==> src/rtl/middle_nonlinear_pipe.sv <==
// Multi-lane pipelined middle nonlinear section of the depth-16 Boyar-Peralta AES S-box.
// Maps top-linear terms T0..T26 plus D to the shared nonlinear terms M0..M62 per lane.

module mnl_lane #(
  parameter int STAGES = 2
) (
  input  logic              clk,
  input  logic              reset_n,
  input  logic [STAGES-1:0] ld,
  input  logic              en,
  input  logic [26:0]       t,
  input  logic              d,
  output logic [62:0]       m
);

  // M0..M22: everything up to the first cut
  function automatic logic [22:0] mid_a(input logic [26:0] ti, input logic di);
    logic [22:0] r;
    r[0]  = ti[12] & ti[5];
    r[1]  = ti[22] & ti[7];
    r[2]  = ti[13] ^ r[0];
    r[3]  = ti[18] & di;
    r[4]  = r[3] ^ r[0];
    r[5]  = ti[2] & ti[15];
    r[6]  = ti[21] & ti[8];
    r[7]  = ti[25] ^ r[5];
    r[8]  = ti[19] & ti[16];
    r[9]  = r[8] ^ r[5];
    r[10] = ti[0] & ti[14];
    r[11] = ti[3] & ti[26];
    r[12] = r[11] ^ r[10];
    r[13] = ti[1] & ti[9];
    r[14] = r[13] ^ r[10];
    r[15] = r[2] ^ r[1];
    r[16] = r[4] ^ ti[23];
    r[17] = r[7] ^ r[6];
    r[18] = r[9] ^ r[14];
    r[19] = r[15] ^ r[12];
    r[20] = r[16] ^ r[14];
    r[21] = r[17] ^ r[12];
    r[22] = r[18] ^ ti[24];
    return r;
  endfunction

  // M23..M44: GF(2^4) inversion core, depends only on M19..M22
  function automatic logic [44:0] mid_b(input logic [22:0] mi);
    logic [44:0] r;
    r[22:0] = mi;
    r[23] = r[21] ^ r[22];
    r[24] = r[21] & r[19];
    r[25] = r[20] ^ r[24];
    r[26] = r[19] ^ r[20];
    r[27] = r[22] ^ r[24];
    r[28] = r[27] & r[26];
    r[29] = r[25] & r[23];
    r[30] = r[19] & r[22];
    r[31] = r[26] & r[30];
    r[32] = r[26] ^ r[24];
    r[33] = r[20] & r[21];
    r[34] = r[23] & r[33];
    r[35] = r[23] ^ r[24];
    r[36] = r[20] ^ r[28];
    r[37] = r[31] ^ r[32];
    r[38] = r[22] ^ r[29];
    r[39] = r[34] ^ r[35];
    r[40] = r[37] ^ r[39];
    r[41] = r[36] ^ r[38];
    r[42] = r[36] ^ r[37];
    r[43] = r[38] ^ r[39];
    r[44] = r[41] ^ r[40];
    return r;
  endfunction

  // M45..M62: final multiplications against the carried T/D terms
  function automatic logic [62:0] mid_c(input logic [44:0] mi, input logic [26:0] ti,
                                        input logic di);
    logic [62:0] r;
    r[44:0] = mi;
    r[45] = r[43] & ti[5];
    r[46] = r[39] & ti[7];
    r[47] = r[38] & di;
    r[48] = r[42] & ti[15];
    r[49] = r[37] & ti[8];
    r[50] = r[36] & ti[16];
    r[51] = r[41] & ti[14];
    r[52] = r[44] & ti[26];
    r[53] = r[40] & ti[9];
    r[54] = r[43] & ti[12];
    r[55] = r[39] & ti[22];
    r[56] = r[38] & ti[18];
    r[57] = r[42] & ti[2];
    r[58] = r[37] & ti[21];
    r[59] = r[36] & ti[19];
    r[60] = r[41] & ti[0];
    r[61] = r[44] & ti[3];
    r[62] = r[40] & ti[1];
    return r;
  endfunction

  // A disabled lane enters as all-zero; the function maps zero to zero downstream.
  logic [26:0] tz;
  logic        dz;
  assign tz = en ? t : '0;
  assign dz = en & d;

  if (STAGES == 1) begin : g_s1
    always_ff @(posedge clk)
      if (!reset_n)   m <= '0;
      else if (ld[0]) m <= mid_c(mid_b(mid_a(tz, dz)), tz, dz);
  end else begin : g_sn
    // Only the T terms needed by the last multiplication layer are carried.
    localparam logic [26:0] CARRY = 27'h46DD3AF;
    logic [22:0] a_m;
    logic [26:0] a_t;
    logic        a_d;

    always_ff @(posedge clk)
      if (!reset_n) begin
        a_m <= '0;
        a_t <= '0;
        a_d <= 1'b0;
      end else if (ld[0]) begin
        a_m <= mid_a(tz, dz);
        a_t <= tz & CARRY;
        a_d <= dz;
      end

    if (STAGES == 2) begin : g_s2
      always_ff @(posedge clk)
        if (!reset_n)   m <= '0;
        else if (ld[1]) m <= mid_c(mid_b(a_m), a_t, a_d);
    end else begin : g_s3
      logic [44:0] b_m;
      logic [26:0] b_t;
      logic        b_d;

      always_ff @(posedge clk)
        if (!reset_n) begin
          b_m <= '0;
          b_t <= '0;
          b_d <= 1'b0;
        end else if (ld[1]) begin
          b_m <= mid_b(a_m);
          b_t <= a_t;
          b_d <= a_d;
        end

      always_ff @(posedge clk)
        if (!reset_n)   m <= '0;
        else if (ld[2]) m <= mid_c(b_m, b_t, b_d);
    end
  end

endmodule

module middle_nonlinear_pipe #(
  parameter int LANES  = 4,
  parameter int STAGES = 2,
  parameter int TAG_W  = 8
) (
  input  logic                  clk,
  input  logic                  reset_n,
  input  logic                  in_valid,
  output logic                  in_ready,
  input  logic [27*LANES-1:0]   in_t,
  input  logic [LANES-1:0]      in_d,
  input  logic [LANES-1:0]      in_lane_en,
  input  logic [TAG_W-1:0]      in_tag,
  output logic                  out_valid,
  input  logic                  out_ready,
  output logic [63*LANES-1:0]   out_m,
  output logic [LANES-1:0]      out_lane_en,
  output logic [TAG_W-1:0]      out_tag,
  output logic [1:0]            occupancy
);

  if (STAGES < 1 || STAGES > 3) begin : g_bad_stages
    $error("middle_nonlinear_pipe: STAGES must be 1, 2 or 3");
  end
  if (LANES < 1 || LANES > 16 || TAG_W < 1) begin : g_bad_dims
    $error("middle_nonlinear_pipe: LANES must be 1..16 and TAG_W >= 1");
  end

  logic [STAGES-1:0]            v, room, adv, ld;
  logic [STAGES-1:0][LANES-1:0] en_q;
  logic [STAGES-1:0][TAG_W-1:0] tag_q;

  // Walk back from the output: a stage has room if it or anything after it can drain.
  always_comb begin
    logic r;
    r    = out_ready;
    room = '0;
    adv  = '0;
    ld   = '0;
    for (int s = STAGES - 1; s >= 0; s--) begin
      adv[s]  = v[s] & r;
      r       = r | ~v[s];
      room[s] = r;
    end
    ld[0] = in_valid & reset_n & room[0];
    for (int s = 1; s < STAGES; s++) ld[s] = adv[s-1];
  end

  assign in_ready = reset_n & room[0];

  always_ff @(posedge clk)
    if (!reset_n) begin
      v     <= '0;
      en_q  <= '0;
      tag_q <= '0;
    end else begin
      for (int s = 0; s < STAGES; s++)
        if (ld[s])       v[s] <= 1'b1;
        else if (adv[s]) v[s] <= 1'b0;
      if (ld[0]) begin
        en_q[0]  <= in_lane_en;
        tag_q[0] <= in_tag;
      end
      for (int s = 1; s < STAGES; s++)
        if (ld[s]) begin
          en_q[s]  <= en_q[s-1];
          tag_q[s] <= tag_q[s-1];
        end
    end

  for (genvar k = 0; k < LANES; k++) begin : g_lane
    mnl_lane #(.STAGES(STAGES)) u_lane (
      .clk     (clk),
      .reset_n (reset_n),
      .ld      (ld),
      .en      (in_lane_en[k]),
      .t       (in_t[27*k +: 27]),
      .d       (in_d[k]),
      .m       (out_m[63*k +: 63])
    );
  end

  assign out_valid   = v[STAGES-1];
  assign out_lane_en = en_q[STAGES-1];
  assign out_tag     = tag_q[STAGES-1];

  always_comb begin
    occupancy = '0;
    for (int s = 0; s < STAGES; s++) occupancy = occupancy + 2'(v[s]);
  end

endmodule

==> config.mk <==
export PLATFORM = asap7
export DESIGN_NAME = middle_nonlinear_pipe
export DESIGN_NICKNAME = d
export VERILOG_FILES = /design/src/rtl/middle_nonlinear_pipe.sv
export SDC_FILE = /design/constraint.sdc
export NUM_CORES = 1
export LEC_CHECK = 0
export ABC_AREA = 1
export CORE_MARGIN = 0.5
export CORE_UTILIZATION = 45
export CORNER = BC
export CTS_BUF_LIST = BUFx4_ASAP7_75t_R BUFx8_ASAP7_75t_R
export CTS_CLUSTER_DIAMETER = 25
export DETAILED_ROUTE_END_ITERATION = 16
export DONT_BUFFER_PORTS = 1
export SYNTH_ARGS = -nofsm -noshare
export SYNTH_HDL_FRONTEND = slang
export SYNTH_SLANG_ARGS = --single-unit
==> constraint.sdc <==
# times in ps, capacitances in fF
create_clock -name clk -period 410 [get_ports clk]
set_clock_uncertainty 20 [all_clocks]
set_input_delay 41 -clock clk [delete_from_list [all_inputs] [get_ports clk]]
set_output_delay 41 -clock clk [all_outputs]
set_load 5 [all_outputs]
# After elaboration in Yosys (flattened, before gate mapping)
# Index checks and enable logic that the tools add are counted.
[classes]
n_reduce_logical = 2
muxes = 8
bitwise_logic = 265
addsub = 1
[ops]
columns = ["cell", "count"]
rows = [
  ["bitwise AND 1 bit", 145],
  ["bitwise XOR 1 bit", 116],
  ["two-way mux 27 bit", 4],
  ["two-way mux 1 bit", 4],
  ["nonzero test 2 bit", 2],
  ["adder 1 x 1 -> 2 bit", 1],
  ["NOT 1 bit", 2],
  ["bitwise OR 1 bit", 2],
]
[totals]
input_bits = 128
register_bits = 442
wordCells = 298

# Depth between registers and ports, before layout
# Gate-level depths: netlist (run 1).
[depth]
depth_word = 7
ltp_mapped = 11
ltp_nobuf = 10

# Cells and area by module
# From an unflattened synthesis (run 1), not the netlist that was laid out.
[unflattened]
cells_unflattened = 2409
area_unflattened_um2 = 302.520
[by_module_without_submodules]
columns = ["mod", "area_per_inst_um2", "instances", "cells_each"]
rows = [
  ["mnl_lane", 70.392, 4, 560],
  ["middle_nonlinear_pipe", 20.951, 1, 169],
]

# Worst setup path after synthesis (run 1)
# OpenSTA, ideal clock, no wires.
[synth_timing]
kind = "register -> register"
startpoint = "register v[1]"
endpoint = "register g_lane[0].u_lane.g_sn.a_m[12]"
path_stages_with_launch = 9
t_arrival_ps = 193.3
t_required_ps = 375.0
slack_ps = 181.7
cell_sequence = "DFFHQNx1 > NOR2x2 > AND2x2 > NOR2x1 > AND2x4 > BUFx6f > BUFx3 > BUFx4f > OA21x2"
[synth_via]
elab_chain_cells = 4
[synth_rtl]
columns = ["element", "line", "rtl"]
rows = [
  ["start, declared", "184", "logic [STAGES-1:0] v, room, adv, ld;"],
  ["start signal, assigned", "208", "v <= '0;"],
  ["start signal, assigned by index", "213", "if (ld[s]) v[s] <= 1'b1;"],
  ["start signal, assigned by index", "214", "else if (adv[s]) v[s] <= 1'b0;"],
  ["NOT 1 bit", "197", "r = r | ~v[s];"],
  ["bitwise OR 1 bit (2 in series)", "197", ""],
  ["bitwise AND 1 bit", "200", "ld[0] = in_valid & reset_n & room[0];"],
  ["end signal, assigned", "123", "a_m <= mid_a(tz, dz);"],
  ["end, declared", "113", "logic [22:0] a_m;"],
]
# Every way passes these cells.
# A chain may end at the register's enable or synchronous reset.

# Worst setup path after layout (run 1)
[layout_timing]
startpoint = "register v[0]"
endpoint = "register g_lane[1].u_lane.g_sn.a_t[1]"
[layout_via]
elab_chain_cells = 3
[layout_rtl]
columns = ["element", "line", "rtl"]
rows = [
  ["NOT 1 bit", "197", ""],
  ["bitwise OR 1 bit", "197", ""],
  ["bitwise AND 1 bit", "200", ""],
  ["end signal, assigned", "124", "a_t <= tz & CARRY;"],
  ["end, declared", "114", "logic [26:0] a_t;"],
]
# Every way passes these cells.

==> results of run 1 <==
==> stage by stage <==
step / setup slack [ps] / hold slack (ps)
2_1_floorplan: 181.7 / 14.31
4_1_cts: 91.51 / 0.3316
6_report: 84.39 / 3.911
3_3_place_gp: 97.21 / 15.87
5_1_grt: 80.55 / 0.1783
3_5_place_dp: 93.78 / 16.23
==> synth_stat cells <==
master	instances	area (sq um)
DFFHQNx1_ASAP7_75t_R	442	128.9
INVx1_ASAP7_75t_R	390	17.06
OA21x2_ASAP7_75t_R	253	25.82
AO21x1_ASAP7_75t_R	200	17.50
NOR2x1_ASAP7_75t_R	157	13.73
BUFx2_ASAP7_75t_R	131	9.550
AND2x2_ASAP7_75t_R	120	10.50
NAND2x1_ASAP7_75t_R	112	9.798
AND3x1_ASAP7_75t_R	96	8.398
AOI21x1_ASAP7_75t_R	92	10.73
XOR2x2_ASAP7_75t_R	54	8.661
OA211x2_ASAP7_75t_R	42	4.899
AO22x1_ASAP7_75t_R	32	4.199
OAI21x1_ASAP7_75t_R	25	2.916
AO32x1_ASAP7_75t_R	15	1.750
BUFx3_ASAP7_75t_R	14	1.225
NAND2x2_ASAP7_75t_R	13	1.895
XNOR2x2_ASAP7_75t_R	13	2.085
BUFx6f_ASAP7_75t_R	12	1.750
INVx2_ASAP7_75t_R	11	0.6415
OAI22x1_ASAP7_75t_R	8	1.166
AND4x1_ASAP7_75t_R	7	0.7144
NOR2x2_ASAP7_75t_R	7	1.021
BUFx4f_ASAP7_75t_R	6	0.6998
NOR3x1_ASAP7_75t_R	6	0.9623
XNOR2x1_ASAP7_75t_R	6	1.050
INVx4_ASAP7_75t_R	4	0.3499
NAND3x1_ASAP7_75t_R	4	0.6415
INVx3_ASAP7_75t_R	3	0.2187
AOI211x1_ASAP7_75t_R	2	0.3499
AND2x4_ASAP7_75t_R	1	0.1458
AO21x2_ASAP7_75t_R	1	0.1021
BUFx4_ASAP7_75t_R	1	0.1021
OR2x2_ASAP7_75t_R	1	0.08748
XOR2x1_ASAP7_75t_R	1	0.1750
==> power breakdown <==
| part | switching, mW | internal (mW) | leakage, nW |
|---|---|---|---|
| Combinational | 0.468 | 0.354 | 126 |
| Sequential | 0.0644 | 1.76 | 72.1 |
| Clock | 0.596 | 0.839 | 11.8 |
| Total | 1.13 | 2.96 | 210 |
==> worst max-delay path, cell delays in order (launching register included) <==
cell and delay (ps):
DFFHQNx1_ASAP7_75t_R 52, NOR2x2_ASAP7_75t_R 22, AND2x2_ASAP7_75t_R 23, NOR2x1_ASAP7_75t_R 11
AND2x4_ASAP7_75t_R 17, BUFx6f_ASAP7_75t_R 21, NOR2x1_ASAP7_75t_R 21, AO21x1_ASAP7_75t_R 20
BUFx2_ASAP7_75t_R 13, AND2x2_ASAP7_75t_R 14, BUFx2_ASAP7_75t_R 15
==> worst max path at each step <==
stage	slack (ps)	startpoint	to	depth (start not counted)
final	84	v[0]	g_lane[1].u_lane.g_sn.a_t[1]	10
after global routing	81	v[1]	g_lane[0].u_lane.m[31]	6
after CTS	92	v[1]	g_lane[2].u_lane.m[44]	8
after detailed placement	94	v[1]	g_lane[2].u_lane.m[61]	7
after global placement	97	v[1]	g_lane[2].u_lane.m[61]	7
after floorplan	182	v[1]	g_lane[0].u_lane.g_sn.a_m[12]	8
==> metal layers <==
metal,global-route usage,share of wire,vias to the layer above
M6,0,0,0
M4,0.04992,0.10,295
M1,-,-,7872
M2,0.2523,0.33,11330
M3,0.2993,0.53,1250
M7,0,0,-
M5,0.02564,0.035,0
==> cell families (layout without fill, tap and decap cells) <==
kind of cell | count (synthesis) | after routing | share of synthesized area
AO/OA/AOI/OAI | 670 | 670 | 0.2396
XOR/XNOR | 74 | 74 | 0.04131
AND/OR/NAND/NOR | 524 | 524 | 0.1653
flip-flops | 442 | 442 | 0.4448
buffers and inverters | 572 | 943 | 0.1090
==> layout make-up <==
| type | count | area [sq um] |
|---|---|---|
| flip-flops and latches | 442 | 128.9 |
| clock inverters | 5 | 0.3208 |
| inverters | 408 | 18.34 |
| multi-input cells | 1268 | 129.4 |
| repair buffers | 446 | 33.36 |
| clock buffers | 84 | 13.53 |
| well taps | 233 | 6.794 |
| fillers | 3342 | 305.3 |
==> flip-flops by register name, indices dropped and copies added (netlist names) <==
register / flops
g_lane.u_lane.g_sn.a_d: 4
g_lane.u_lane.g_sn.a_t: 68
v: 2
g_lane.u_lane.g_sn.a_m: 92
en_q: 4
out_tag: 8
out_lane_en: 4
g_lane.u_lane.m: 252
tag_q: 8
==> timing repair <==
action                     CTS  global route
resized for setup            0             0
setup endpoints to repair    0             0
hold endpoints to repair   205             6
hold buffers               420             4
setup buffers                0             0
==> impl_metrics.prom, run 1 <==
# TYPE chip_impl_metric gauge
chip_impl_info{name="grt_setup_unrepaired",value="false"} 1
chip_impl_metric{name="seq_area_frac_synth",unit=""} 0.4448
chip_impl_metric{name="critical_path_arrival",unit="ps"} 367
chip_impl_metric{name="finish.net_count",unit=""} 2746
chip_impl_metric{name="ir_worst_vdd",unit="uV"} 3135
chip_impl_metric{name="place_hpwl",unit="microns"} 5098
chip_impl_info{name="critical_path.reg2reg.endpoint",value="g_lane[1].u_lane.g_sn.a_t[1]"} 1
chip_impl_metric{name="insertedDiodeCount",unit=""} 0
chip_impl_metric{name="synthesis.instances",unit=""} 2282
chip_impl_metric{name="synthDistinctLibCells",unit=""} 35
chip_impl_metric{name="h_tree_depth",unit=""} 2
chip_impl_metric{name="maximum_number_of_pins_on_one_net_before_global_route_repair",unit=""} 247
chip_impl_metric{name="cts.clk_slew.worst_paths",unit="ps"} 12
chip_impl_info{name="cp_startpoint_kind",value="register"} 1
chip_impl_metric{name="worst-path-max-fanout",unit=""} 86
chip_impl_metric{name="worst_skew_pair.late_latency",unit="ps"} 67
chip_impl_metric{name="grt_remaining_overflow",unit=""} 0
chip_impl_metric{name="timing.setup.tns",unit="ps"} 0
chip_impl_info{name="commonest_non_fill_non_tap_cell_in_the_layout",value="DFFHQNx1_ASAP7_75t_R"} 1
chip_impl_metric{name="row_count",unit=""} 93
chip_impl_metric{name="floorplan.die.height",unit="microns"} 26.38
chip_impl_metric{name="timing.fmax",unit="GHz"} 3.071
chip_impl_metric{name="fin_total_pwr",unit="mW"} 4.084
chip_impl_metric{name="max_slew_margin",unit=""} -0.5980
chip_impl_metric{name="final-setup-viol-count",unit=""} 0
chip_impl_metric{name="post_placement_cell_count",unit=""} 2373
chip_impl_info{name="hold_class",value="in -> reg"} 1
chip_impl_metric{name="final_antenna_net_count",unit=""} 0
chip_impl_metric{name="die_area",unit="sq um"} 695.7
chip_impl_info{name="crit-reg2reg-launch",value="v[0]"} 1
chip_impl_metric{name="placedInstanceArea",unit="sq um"} 285.8
chip_impl_metric{name="detail_route.first_pass.iterations",unit=""} 4
chip_impl_metric{name="drt_iter0_markers",unit=""} 311
chip_impl_info{name="holdCritStartpoint",value="in_t[34]"} 1
chip_impl_metric{name="final_min_period_over_clock_period",unit=""} 0.7942
chip_impl_metric{name="m4WireLength",unit="microns"} 807
chip_impl_metric{name="p_leak",unit="nW"} 209.7
chip_impl_info{name="layout.cells.most_common_list",value="DFFHQNx1_ASAP7_75t_R, BUFx2_ASAP7_75t_R, INVx1_ASAP7_75t_R"} 1
chip_impl_metric{name="worst_pin_slew",unit="ps"} 511.4
chip_impl_metric{name="min_period",unit="ps"} 325.6
chip_impl_metric{name="yosys_warnings",unit=""} 1
chip_impl_info{name="outcome",value="finished, violations left"} 1
chip_impl_metric{name="final-hold-violation-count",unit=""} 0
chip_impl_metric{name="route.final.wire_length",unit="microns"} 7738
chip_impl_info{name="clock_tree_from_tritoncts",value="built"} 1
chip_impl_metric{name="post_route_cells_drive_above_1_share",unit=""} 0.3995
chip_impl_metric{name="ys_seq_elements",unit=""} 442
chip_impl_metric{name="max-clock-path-buffers",unit=""} 3
chip_impl_metric{name="post_synth.cell_area_avg",unit="sq um"} 0.1270
chip_impl_info{name="worstSetupEndpointType",value="register"} 1
chip_impl_metric{name="global_route.usage.total",unit=""} 0.1302
chip_impl_metric{name="final-max-slew-violation-count",unit=""} 146
chip_impl_metric{name="reg2reg_setup_slack",unit="ps"} 84
chip_impl_metric{name="cts_made_buffers",unit=""} 52
chip_impl_metric{name="io-pin-count",unit=""} 396
chip_impl_metric{name="fin_util",unit=""} 0.5198
chip_impl_info{name="criticalPathCategory",value="reg -> reg"} 1
chip_impl_metric{name="placement.io_buffers",unit=""} 0
chip_impl_metric{name="drv.max_cap_violation_count",unit=""} 0
chip_impl_metric{name="power_per_cell_area",unit="nW/um^2"} 12350
chip_impl_metric{name="holdPathStages",unit=""} 4
chip_impl_metric{name="critPathRequiredTime",unit="ps"} 451
chip_impl_metric{name="wl_m3",unit="microns"} 4118
chip_impl_metric{name="reg2reg_depth",unit=""} 10
chip_impl_metric{name="drc_errors",unit=""} 0
chip_impl_metric{name="synth_fp_nets",unit=""} 2410
chip_impl_metric{name="gp_congestion",unit=""} 0.5794
chip_impl_metric{name="grt_pass1_wl",unit="microns"} 11310
chip_impl_metric{name="vias_per_cell",unit=""} 7.190
chip_impl_metric{name="chipWidth",unit="microns"} 26.38
chip_impl_metric{name="fp.coreArea",unit="sq um"} 635.9
chip_impl_metric{name="layoutNonFillerInstCount",unit=""} 2886
chip_impl_metric{name="synthToLayoutAreaGrowth",unit="%"} 14.08
chip_impl_metric{name="via_count_of_the_first_global_routing_pass",unit=""} 19290
chip_impl_metric{name="wl_per_cell",unit="microns"} 2.681
chip_impl_metric{name="detail_route.wirelength.m2",unit="microns"} 2537
chip_impl_metric{name="stdcell_area",unit="sq um"} 330.6
chip_impl_metric{name="start_util",unit=""} 0.4557
chip_impl_metric{name="vias",unit=""} 20750
chip_impl_metric{name="clock_sinks",unit=""} 442
chip_impl_info{name="violations",value="max-slew violations"} 1
chip_impl_metric{name="synth.cell_area",unit="sq um"} 289.8
chip_impl_info{name="cts_root_buf",value="BUFx8_ASAP7_75t_R"} 1
chip_impl_info{name="min_to",value="g_lane[1].u_lane.g_sn.a_m[1]"} 1
(Power assumes the default switching activity.)
==> run 2: changes to the inputs <==
Clock period 410 ps to 330 ps, I/O delays scaled along.
==> impl_metrics.prom, run 2 (synthesis gave the netlist of run 1 again) <==
# TYPE chip_impl_metric gauge
chip_impl_metric{name="worst_pin_slew",unit="ps"} 273.0
chip_impl_info{name="holdCritStartpoint",value="in_t[25]"} 1
chip_impl_metric{name="cts.repair_timing.setup_buffer_count",unit=""} 0
chip_impl_metric{name="start_util",unit=""} 0.4557
chip_impl_info{name="cp_startpoint_kind",value="register"} 1
chip_impl_metric{name="grt_pass1_wl",unit="microns"} 11430
chip_impl_metric{name="grt_remaining_overflow",unit=""} 0
chip_impl_info{name="commonest_non_fill_non_tap_cell_in_the_layout",value="BUFx2_ASAP7_75t_R"} 1
chip_impl_metric{name="critical-path-max-stage-delay",unit="ps"} 53
chip_impl_metric{name="vias",unit=""} 21130
chip_impl_metric{name="via_count_of_the_first_global_routing_pass",unit=""} 19780
chip_impl_metric{name="holdPathStages",unit=""} 6
chip_impl_metric{name="min_period",unit="ps"} 311.3
chip_impl_metric{name="global_route.usage.total",unit=""} 0.1311
chip_impl_info{name="crit-reg2reg-launch",value="v[0]"} 1
chip_impl_metric{name="timing.setup.tns",unit="ps"} 0
chip_impl_info{name="grt_setup_unrepaired",value="false"} 1
chip_impl_info{name="top_regs",value="g_lane.u_lane.m: 252 flops, g_lane.u_lane.g_sn.a_m: 92 flops, g_lane.u_lane.g_sn.a_t: 68 flops"} 1
chip_impl_metric{name="ir_worst_vdd",unit="uV"} 4501
chip_impl_metric{name="cts_made_buffers",unit=""} 52
chip_impl_metric{name="maximum_number_of_pins_on_one_net_before_global_route_repair",unit=""} 234
chip_impl_info{name="criticalPathCategory",value="reg -> reg"} 1
chip_impl_metric{name="detail_route.first_pass.iterations",unit=""} 4
chip_impl_metric{name="cts.clk_slew.worst_paths",unit="ps"} 12
chip_impl_info{name="clock_tree_from_tritoncts",value="built"} 1
chip_impl_metric{name="reg2reg_setup_slack",unit="ps"} 19
chip_impl_info{name="min_to",value="g_lane[0].u_lane.g_sn.a_m[7]"} 1
chip_impl_info{name="max_flop_register",value="g_lane.u_lane.m"} 1
chip_impl_metric{name="final-max-slew-violation-count",unit=""} 0
chip_impl_metric{name="floorplan.die.height",unit="microns"} 26.38
chip_impl_metric{name="finish.net_count",unit=""} 2844
chip_impl_metric{name="power_per_cell_area",unit="nW/um^2"} 15160
chip_impl_metric{name="place_hpwl",unit="microns"} 5146
chip_impl_metric{name="row_count",unit=""} 93
chip_impl_metric{name="insertedDiodeCount",unit=""} 0
chip_impl_metric{name="final_antenna_net_count",unit=""} 0
chip_impl_metric{name="die_area",unit="sq um"} 695.7
chip_impl_metric{name="cts.hold.buffers_added",unit=""} 495
chip_impl_info{name="cp_cell_sequence",value="NOR2x2 > AND2x2 > NOR2x1 > AND2x4 > BUFx6f > NOR2x1 > AO21x1 > BUFx2 > AND2x2 > BUFx2"} 1
chip_impl_metric{name="drt_iter0_markers",unit=""} 370
chip_impl_metric{name="chipWidth",unit="microns"} 26.38
chip_impl_metric{name="io-pin-count",unit=""} 396
chip_impl_metric{name="reg2reg_depth",unit=""} 10
chip_impl_metric{name="p_leak",unit="nW"} 216.3
chip_impl_metric{name="post_route_cells_drive_above_1_share",unit=""} 0.4211
chip_impl_metric{name="route.final.wire_length",unit="microns"} 7816
chip_impl_metric{name="max-clock-path-buffers",unit=""} 3
chip_impl_info{name="hold_class",value="in -> reg"} 1
chip_impl_metric{name="drc_errors",unit=""} 0
chip_impl_metric{name="layoutNonFillerInstCount",unit=""} 2985
chip_impl_metric{name="worst-path-max-fanout",unit=""} 49
chip_impl_metric{name="post_placement_cell_count",unit=""} 2378
chip_impl_info{name="layout.cells.most_common_list",value="BUFx2_ASAP7_75t_R, DFFHQNx1_ASAP7_75t_R, INVx1_ASAP7_75t_R"} 1
chip_impl_info{name="worstSetupEndpointType",value="register"} 1
chip_impl_metric{name="drv.max_cap_violation_count",unit=""} 0
chip_impl_metric{name="placedInstanceArea",unit="sq um"} 286.7
chip_impl_metric{name="synthToLayoutAreaGrowth",unit="%"} 17.07
chip_impl_info{name="critical_path.reg2reg.endpoint",value="g_lane[1].u_lane.g_sn.a_t[8]"} 1
chip_impl_metric{name="critical_path_arrival",unit="ps"} 355
chip_impl_metric{name="clock_sinks",unit=""} 442
chip_impl_info{name="critPathSlowestCell",value="DFFHQNx1_ASAP7_75t_R"} 1
chip_impl_metric{name="critPathRequiredTime",unit="ps"} 373
chip_impl_metric{name="fp.coreArea",unit="sq um"} 635.9
chip_impl_metric{name="final-hold-violation-count",unit=""} 0
chip_impl_metric{name="stdcell_area",unit="sq um"} 339.2
chip_impl_info{name="outcome",value="finished clean"} 1
chip_impl_metric{name="worst_skew_pair.late_latency",unit="ps"} 69
chip_impl_metric{name="gp_congestion",unit=""} 0.5738
chip_impl_info{name="cts_root_buf",value="BUFx8_ASAP7_75t_R"} 1
chip_impl_metric{name="max_slew_margin",unit=""} 0.1469
chip_impl_metric{name="vias_per_cell",unit=""} 7.078
chip_impl_metric{name="wl_per_cell",unit="microns"} 2.618
chip_impl_metric{name="timing.fmax",unit="GHz"} 3.213
chip_impl_metric{name="final_min_period_over_clock_period",unit=""} 0.9432
chip_impl_metric{name="final-setup-viol-count",unit=""} 0
chip_impl_metric{name="placement.io_buffers",unit=""} 0
chip_impl_metric{name="h_tree_depth",unit=""} 2
chip_impl_metric{name="largest_register_ffs",unit=""} 252
==> run 2: layer usage <==
metal	track usage	routed length [microns]	up-vias	share of wire
M7	0	0	-	0
M6	0	0	0	0
M5	0.02924	307	0	0.039
M4	0.04303	773	313	0.099
M3	0.3001	4154	1301	0.53
M2	0.2594	2580	11440	0.33
M1	-	-	8070	-
==> run 2: report_power, final <==
group | total [mW] | internal (mW) | switching, mW
clock | 1.81 | 1.06 | 0.748
combinational | 1.07 | 0.458 | 0.608
sequential | 2.27 | 2.19 | 0.0805
total | 5.14 | 3.71 | 1.44
==> run 2: cell type report <==
class | instances | area, sq um
repair buffers | 544 | 41.74
multi-input cells | 1268 | 129.4
clock buffers | 84 | 13.68
flip-flops and latches | 442 | 128.9
well taps | 233 | 6.794
clock inverters | 6 | 0.4374
inverters | 408 | 18.34
fillers | 3356 | 296.7
==> run 2: worst max-delay path by stage <==
| stage | to | from | depth (start not counted) | slack [ps] |
|---|---|---|---|---|
| final | g_lane[1].u_lane.g_sn.a_t[8] | v[0] | 10 | 19 |
| after global routing | tag_q[4] | v[0] | 10 | 14 |
| after CTS | tag_q[3] | v[0] | 10 | 31 |
| after detailed placement | g_lane[3].u_lane.g_sn.a_m[19] | v[1] | 10 | 44 |
| after global placement | g_lane[3].u_lane.g_sn.a_m[19] | v[1] | 10 | 47 |
| after floorplan | g_lane[0].u_lane.g_sn.a_m[12] | v[1] | 8 | 102 |
==> run 2: worst max-delay path, delay by kind of cell (launching register included) <==
| family | cells | cell delay, ps |
|---|---|---|
| AO/OA/AOI/OAI | 1 | 22 |
| buffers and inverters | 3 | 60 |
| flip-flops | 1 | 53 |
| AND/OR/NAND/NOR | 6 | 117 |
==> run 2: stage by stage <==
| step | utilization | worst slack (ps) | hold slack [ps] | total power, mW |
|---|---|---|---|---|
| 3_3_place_gp | 0.4509 | 47.07 | 15.71 | 3.208 |
| 4_1_cts | 0.5301 | 31.27 | -25.10 | 5.144 |
| 6_report | 0.5334 | 18.74 | 3.956 | 5.143 |
| 3_5_place_dp | 0.4509 | 44.48 | 15.66 | 3.213 |
| 5_1_grt | 0.5334 | 13.65 | 0.1465 | 5.267 |
| 2_1_floorplan | - | 101.7 | 14.31 | 3.166 |
==> run 3: changes to the inputs <==
Settings changed: REMOVE_ABC_BUFFERS set to 1.
==> impl_metrics.prom, run 3 (synthesis gave the netlist of run 1 again) <==
# TYPE chip_impl_metric gauge
chip_impl_metric{name="drv.max_cap_violation_count",unit=""} 0
chip_impl_info{name="grt_setup_unrepaired",value="false"} 1
chip_impl_info{name="cp_startpoint_kind",value="input port"} 1
chip_impl_metric{name="fin_util",unit=""} 0.5430
chip_impl_metric{name="vias",unit=""} 21110
chip_impl_metric{name="final-max-slew-violation-count",unit=""} 0
chip_impl_info{name="critical_path.reg2reg.endpoint",value="g_lane[2].u_lane.g_sn.a_t[5]"} 1
chip_impl_info{name="commonest_non_fill_non_tap_cell_in_the_layout",value="BUFx2_ASAP7_75t_R"} 1
chip_impl_metric{name="p_seq_frac",unit=""} 0.447
chip_impl_metric{name="final_antenna_net_count",unit=""} 0
chip_impl_metric{name="filler_cell_count_in_the_final_layout",unit=""} 3265
chip_impl_info{name="outcome",value="finished, violations left"} 1
chip_impl_metric{name="synthToLayoutAreaGrowth",unit="%"} 19.18
chip_impl_metric{name="h_tree_depth",unit=""} 2
chip_impl_metric{name="io-pin-count",unit=""} 396
chip_impl_metric{name="power_per_cell_area",unit="nW/um^2"} 14670
chip_impl_info{name="max_flop_register",value="g_lane.u_lane.m"} 1
chip_impl_metric{name="wl_per_cell",unit="microns"} 2.274
chip_impl_metric{name="p_leak",unit="nW"} 223.0
chip_impl_metric{name="holdPathStages",unit=""} 5
chip_impl_metric{name="route.final.wire_length",unit="microns"} 6886
chip_impl_metric{name="critical_path_arrival",unit="ps"} 368
chip_impl_metric{name="vias_per_cell",unit=""} 6.973
chip_impl_info{name="crit-reg2reg-launch",value="v[0]"} 1
chip_impl_metric{name="reg2reg_depth",unit=""} 10
chip_impl_metric{name="floorplan.die.height",unit="microns"} 26.38
chip_impl_metric{name="cts_made_buffers",unit=""} 51
chip_impl_metric{name="largest_register_ffs",unit=""} 252
chip_impl_metric{name="p_sw",unit="mW"} 1.398
chip_impl_metric{name="drt_iter0_markers",unit=""} 385
chip_impl_metric{name="power.internal",unit="mW"} 3.669
chip_impl_info{name="criticalPathCategory",value="in -> reg"} 1
chip_impl_metric{name="critical-path-max-stage-delay",unit="ps"} 47
chip_impl_metric{name="worst-path-max-fanout",unit=""} 65
chip_impl_info{name="violations",value="negative setup slack"} 1
chip_impl_metric{name="place_hpwl",unit="microns"} 4422
chip_impl_metric{name="clockPowerShare",unit=""} 0.340
chip_impl_info{name="top_regs",value="g_lane.u_lane.m: 252 flops, g_lane.u_lane.g_sn.a_m: 92 flops, g_lane.u_lane.g_sn.a_t: 68 flops"} 1
chip_impl_info{name="cts_root_buf",value="BUFx8_ASAP7_75t_R"} 1
chip_impl_info{name="min_to",value="g_lane[3].u_lane.g_sn.a_m[22]"} 1
chip_impl_metric{name="cts.clk_slew.worst_paths",unit="ps"} 12
chip_impl_metric{name="via_count_of_the_first_global_routing_pass",unit=""} 19720
chip_impl_metric{name="final-setup-viol-count",unit=""} 2
chip_impl_metric{name="placement.io_buffers",unit=""} 0
chip_impl_metric{name="row_count",unit=""} 93
chip_impl_metric{name="timing.fmax",unit="GHz"} 3.027
chip_impl_info{name="cp_cell_sequence",value="BUFx2 > BUFx2 > BUFx24 > BUFx24 > BUFx24 > INVx3 > NOR2x1 > AND2x4 > INVx3 > BUFx6f > AO22x1 > BUFx2 > AND2x2 > BUFx2"} 1
chip_impl_info{name="critPathSlowestCell",value="BUFx24_ASAP7_75t_R"} 1
chip_impl_metric{name="post_route_cells_drive_above_1_share",unit=""} 0.4301
chip_impl_metric{name="maximum_number_of_pins_on_one_net_before_global_route_repair",unit=""} 173
chip_impl_metric{name="final_min_period_over_clock_period",unit=""} 1.001
chip_impl_metric{name="die_area",unit="sq um"} 695.7
chip_impl_metric{name="clock_sinks",unit=""} 442
chip_impl_metric{name="swShare",unit=""} 0.2759
chip_impl_metric{name="max_slew_margin",unit=""} 0.5543
chip_impl_metric{name="final-hold-violation-count",unit=""} 0
chip_impl_metric{name="gp_congestion",unit=""} 0.5617
chip_impl_metric{name="layout_setup_ws",unit="ps"} -0.3416
chip_impl_metric{name="insertedDiodeCount",unit=""} 0
chip_impl_metric{name="grt_pass1_wl",unit="microns"} 10380
chip_impl_info{name="hold_class",value="in -> reg"} 1
chip_impl_metric{name="critPathRequiredTime",unit="ps"} 367
chip_impl_metric{name="max-clock-path-buffers",unit=""} 3
chip_impl_metric{name="placement.setup.worst_slack",unit="ps"} -7.085
chip_impl_metric{name="fp.coreArea",unit="sq um"} 635.9
chip_impl_info{name="layout.cells.most_common_list",value="BUFx2_ASAP7_75t_R, DFFHQNx1_ASAP7_75t_R, INVx1_ASAP7_75t_R"} 1
chip_impl_metric{name="detail_route.first_pass.iterations",unit=""} 4
chip_impl_info{name="clock_tree_from_tritoncts",value="built"} 1
chip_impl_info{name="holdCritStartpoint",value="in_t[105]"} 1
chip_impl_metric{name="reg2reg_setup_slack",unit="ps"} 50
chip_impl_metric{name="finish.net_count",unit=""} 2890
chip_impl_metric{name="chipWidth",unit="microns"} 26.38
chip_impl_info{name="worstSetupEndpointType",value="register"} 1
chip_impl_metric{name="min_period",unit="ps"} 330.3
chip_impl_metric{name="global_route.usage.total",unit=""} 0.1141
chip_impl_info{name="critPathMostFrequentCell",value="BUFx2_ASAP7_75t_R"} 1
chip_impl_metric{name="drc_errors",unit=""} 0
chip_impl_metric{name="worst_pin_slew",unit="ps"} 142.6
chip_impl_metric{name="grt_remaining_overflow",unit=""} 0
chip_impl_metric{name="ir_worst_vdd",unit="uV"} 4401
chip_impl_metric{name="p_comb_frac",unit=""} 0.213
chip_impl_metric{name="start_util",unit=""} 0.4557
chip_impl_metric{name="worst_skew_pair.late_latency",unit="ps"} 66
## run 3: cell count changes in the layout (fill, tap and decap cells not counted)
cell                 delta
BUFx3_ASAP7_75t_R      +45
BUFx2_ASAP7_75t_R      -19
BUFx6f_ASAP7_75t_R     +17
BUFx8_ASAP7_75t_R       -8
BUFx4_ASAP7_75t_R       +4
INVx3_ASAP7_75t_R       -4
BUFx16f_ASAP7_75t_R     +3
BUFx24_ASAP7_75t_R      +3
INVx2_ASAP7_75t_R       +3
INVx4_ASAP7_75t_R       -1
## run 3: critical path, delay by kind of cell
kind                   cells  cell delay (ps)
AO/OA/AOI/OAI              1               27
AND/OR/NAND/NOR            3               42
buffers and inverters     10              191
## run 3: how the worst max path moves through the flow
stage	endpoint	startpoint	slack, ps	cells after the start
after floorplan	g_lane[1].u_lane.m[61]	v[1]	-984	6
after CTS	g_lane[2].u_lane.g_sn.a_t[22]	reset_n	4	14
after global placement	g_lane[2].u_lane.g_sn.a_m[21]	reset_n	-34	10
after detailed placement	g_lane[1].u_lane.g_sn.a_t[0]	reset_n	-7	10
final	g_lane[3].u_lane.g_sn.a_t[2]	reset_n	-0.3	14
after global routing	g_lane[3].u_lane.g_sn.a_t[16]	reset_n	5	14
## run 3: per-layer routing
metal	wire length (microns)	vias to the layer above	track usage
M1	-	8159	-
M7	0	-	0
M2	2655	11410	0.2596
M4	714	309	0.04149
M3	3267	1235	0.2319
M6	0	0	0
M5	248	0	0.02387
## run 3: area by class of cell
cell class              instances  area, sq um  area share
clock buffers                  82        13.03     0.03774
clock inverters                 4       0.2333   0.0006755
repair buffers                591        48.70      0.1410
multi-input cells            1268        129.4      0.3746
inverters                     408        18.34     0.05311
flip-flops and latches        442        128.9      0.3732
well taps                     233        6.794     0.01967
## run 3: what timing repair did
| item | in CTS | in global routing |
|---|---|---|
| hold buffers | 494 | 0 |
| endpoints found under the setup margin | 0 | 183 |
| hold endpoints to repair | 193 | 0 |
| resized for setup | 0 | 1 |
| setup buffers | 0 | 1 |
## run 3: power groups by stage
stage | clock network (mW) | logic [mW] | registers, mW
global placement | 0 | 0.922 | 2.33
detailed placement | 0 | 0.926 | 2.33
CTS | 1.74 | 1.07 | 2.27
floorplan | 0 | 0.827 | 2.32
global route | 1.80 | 1.12 | 2.27
finish | 1.72 | 1.08 | 2.27
## run 3: metrics by stage
step                hold WS [ps]  power, mW  std cells  cell area (sq um)  setup TNS, ps
global route              0.5734      5.194       3028              345.3              0
detailed placement         15.53      3.253       2441              293.9         -81.28
CTS                      0.09770      5.073       3021              343.2              0
finish                     5.386      5.068       3028              345.3        -0.6183
floorplan                  11.75      3.145       2118              276.5        -293076
global placement           15.31      3.248       2441              293.9          -3775
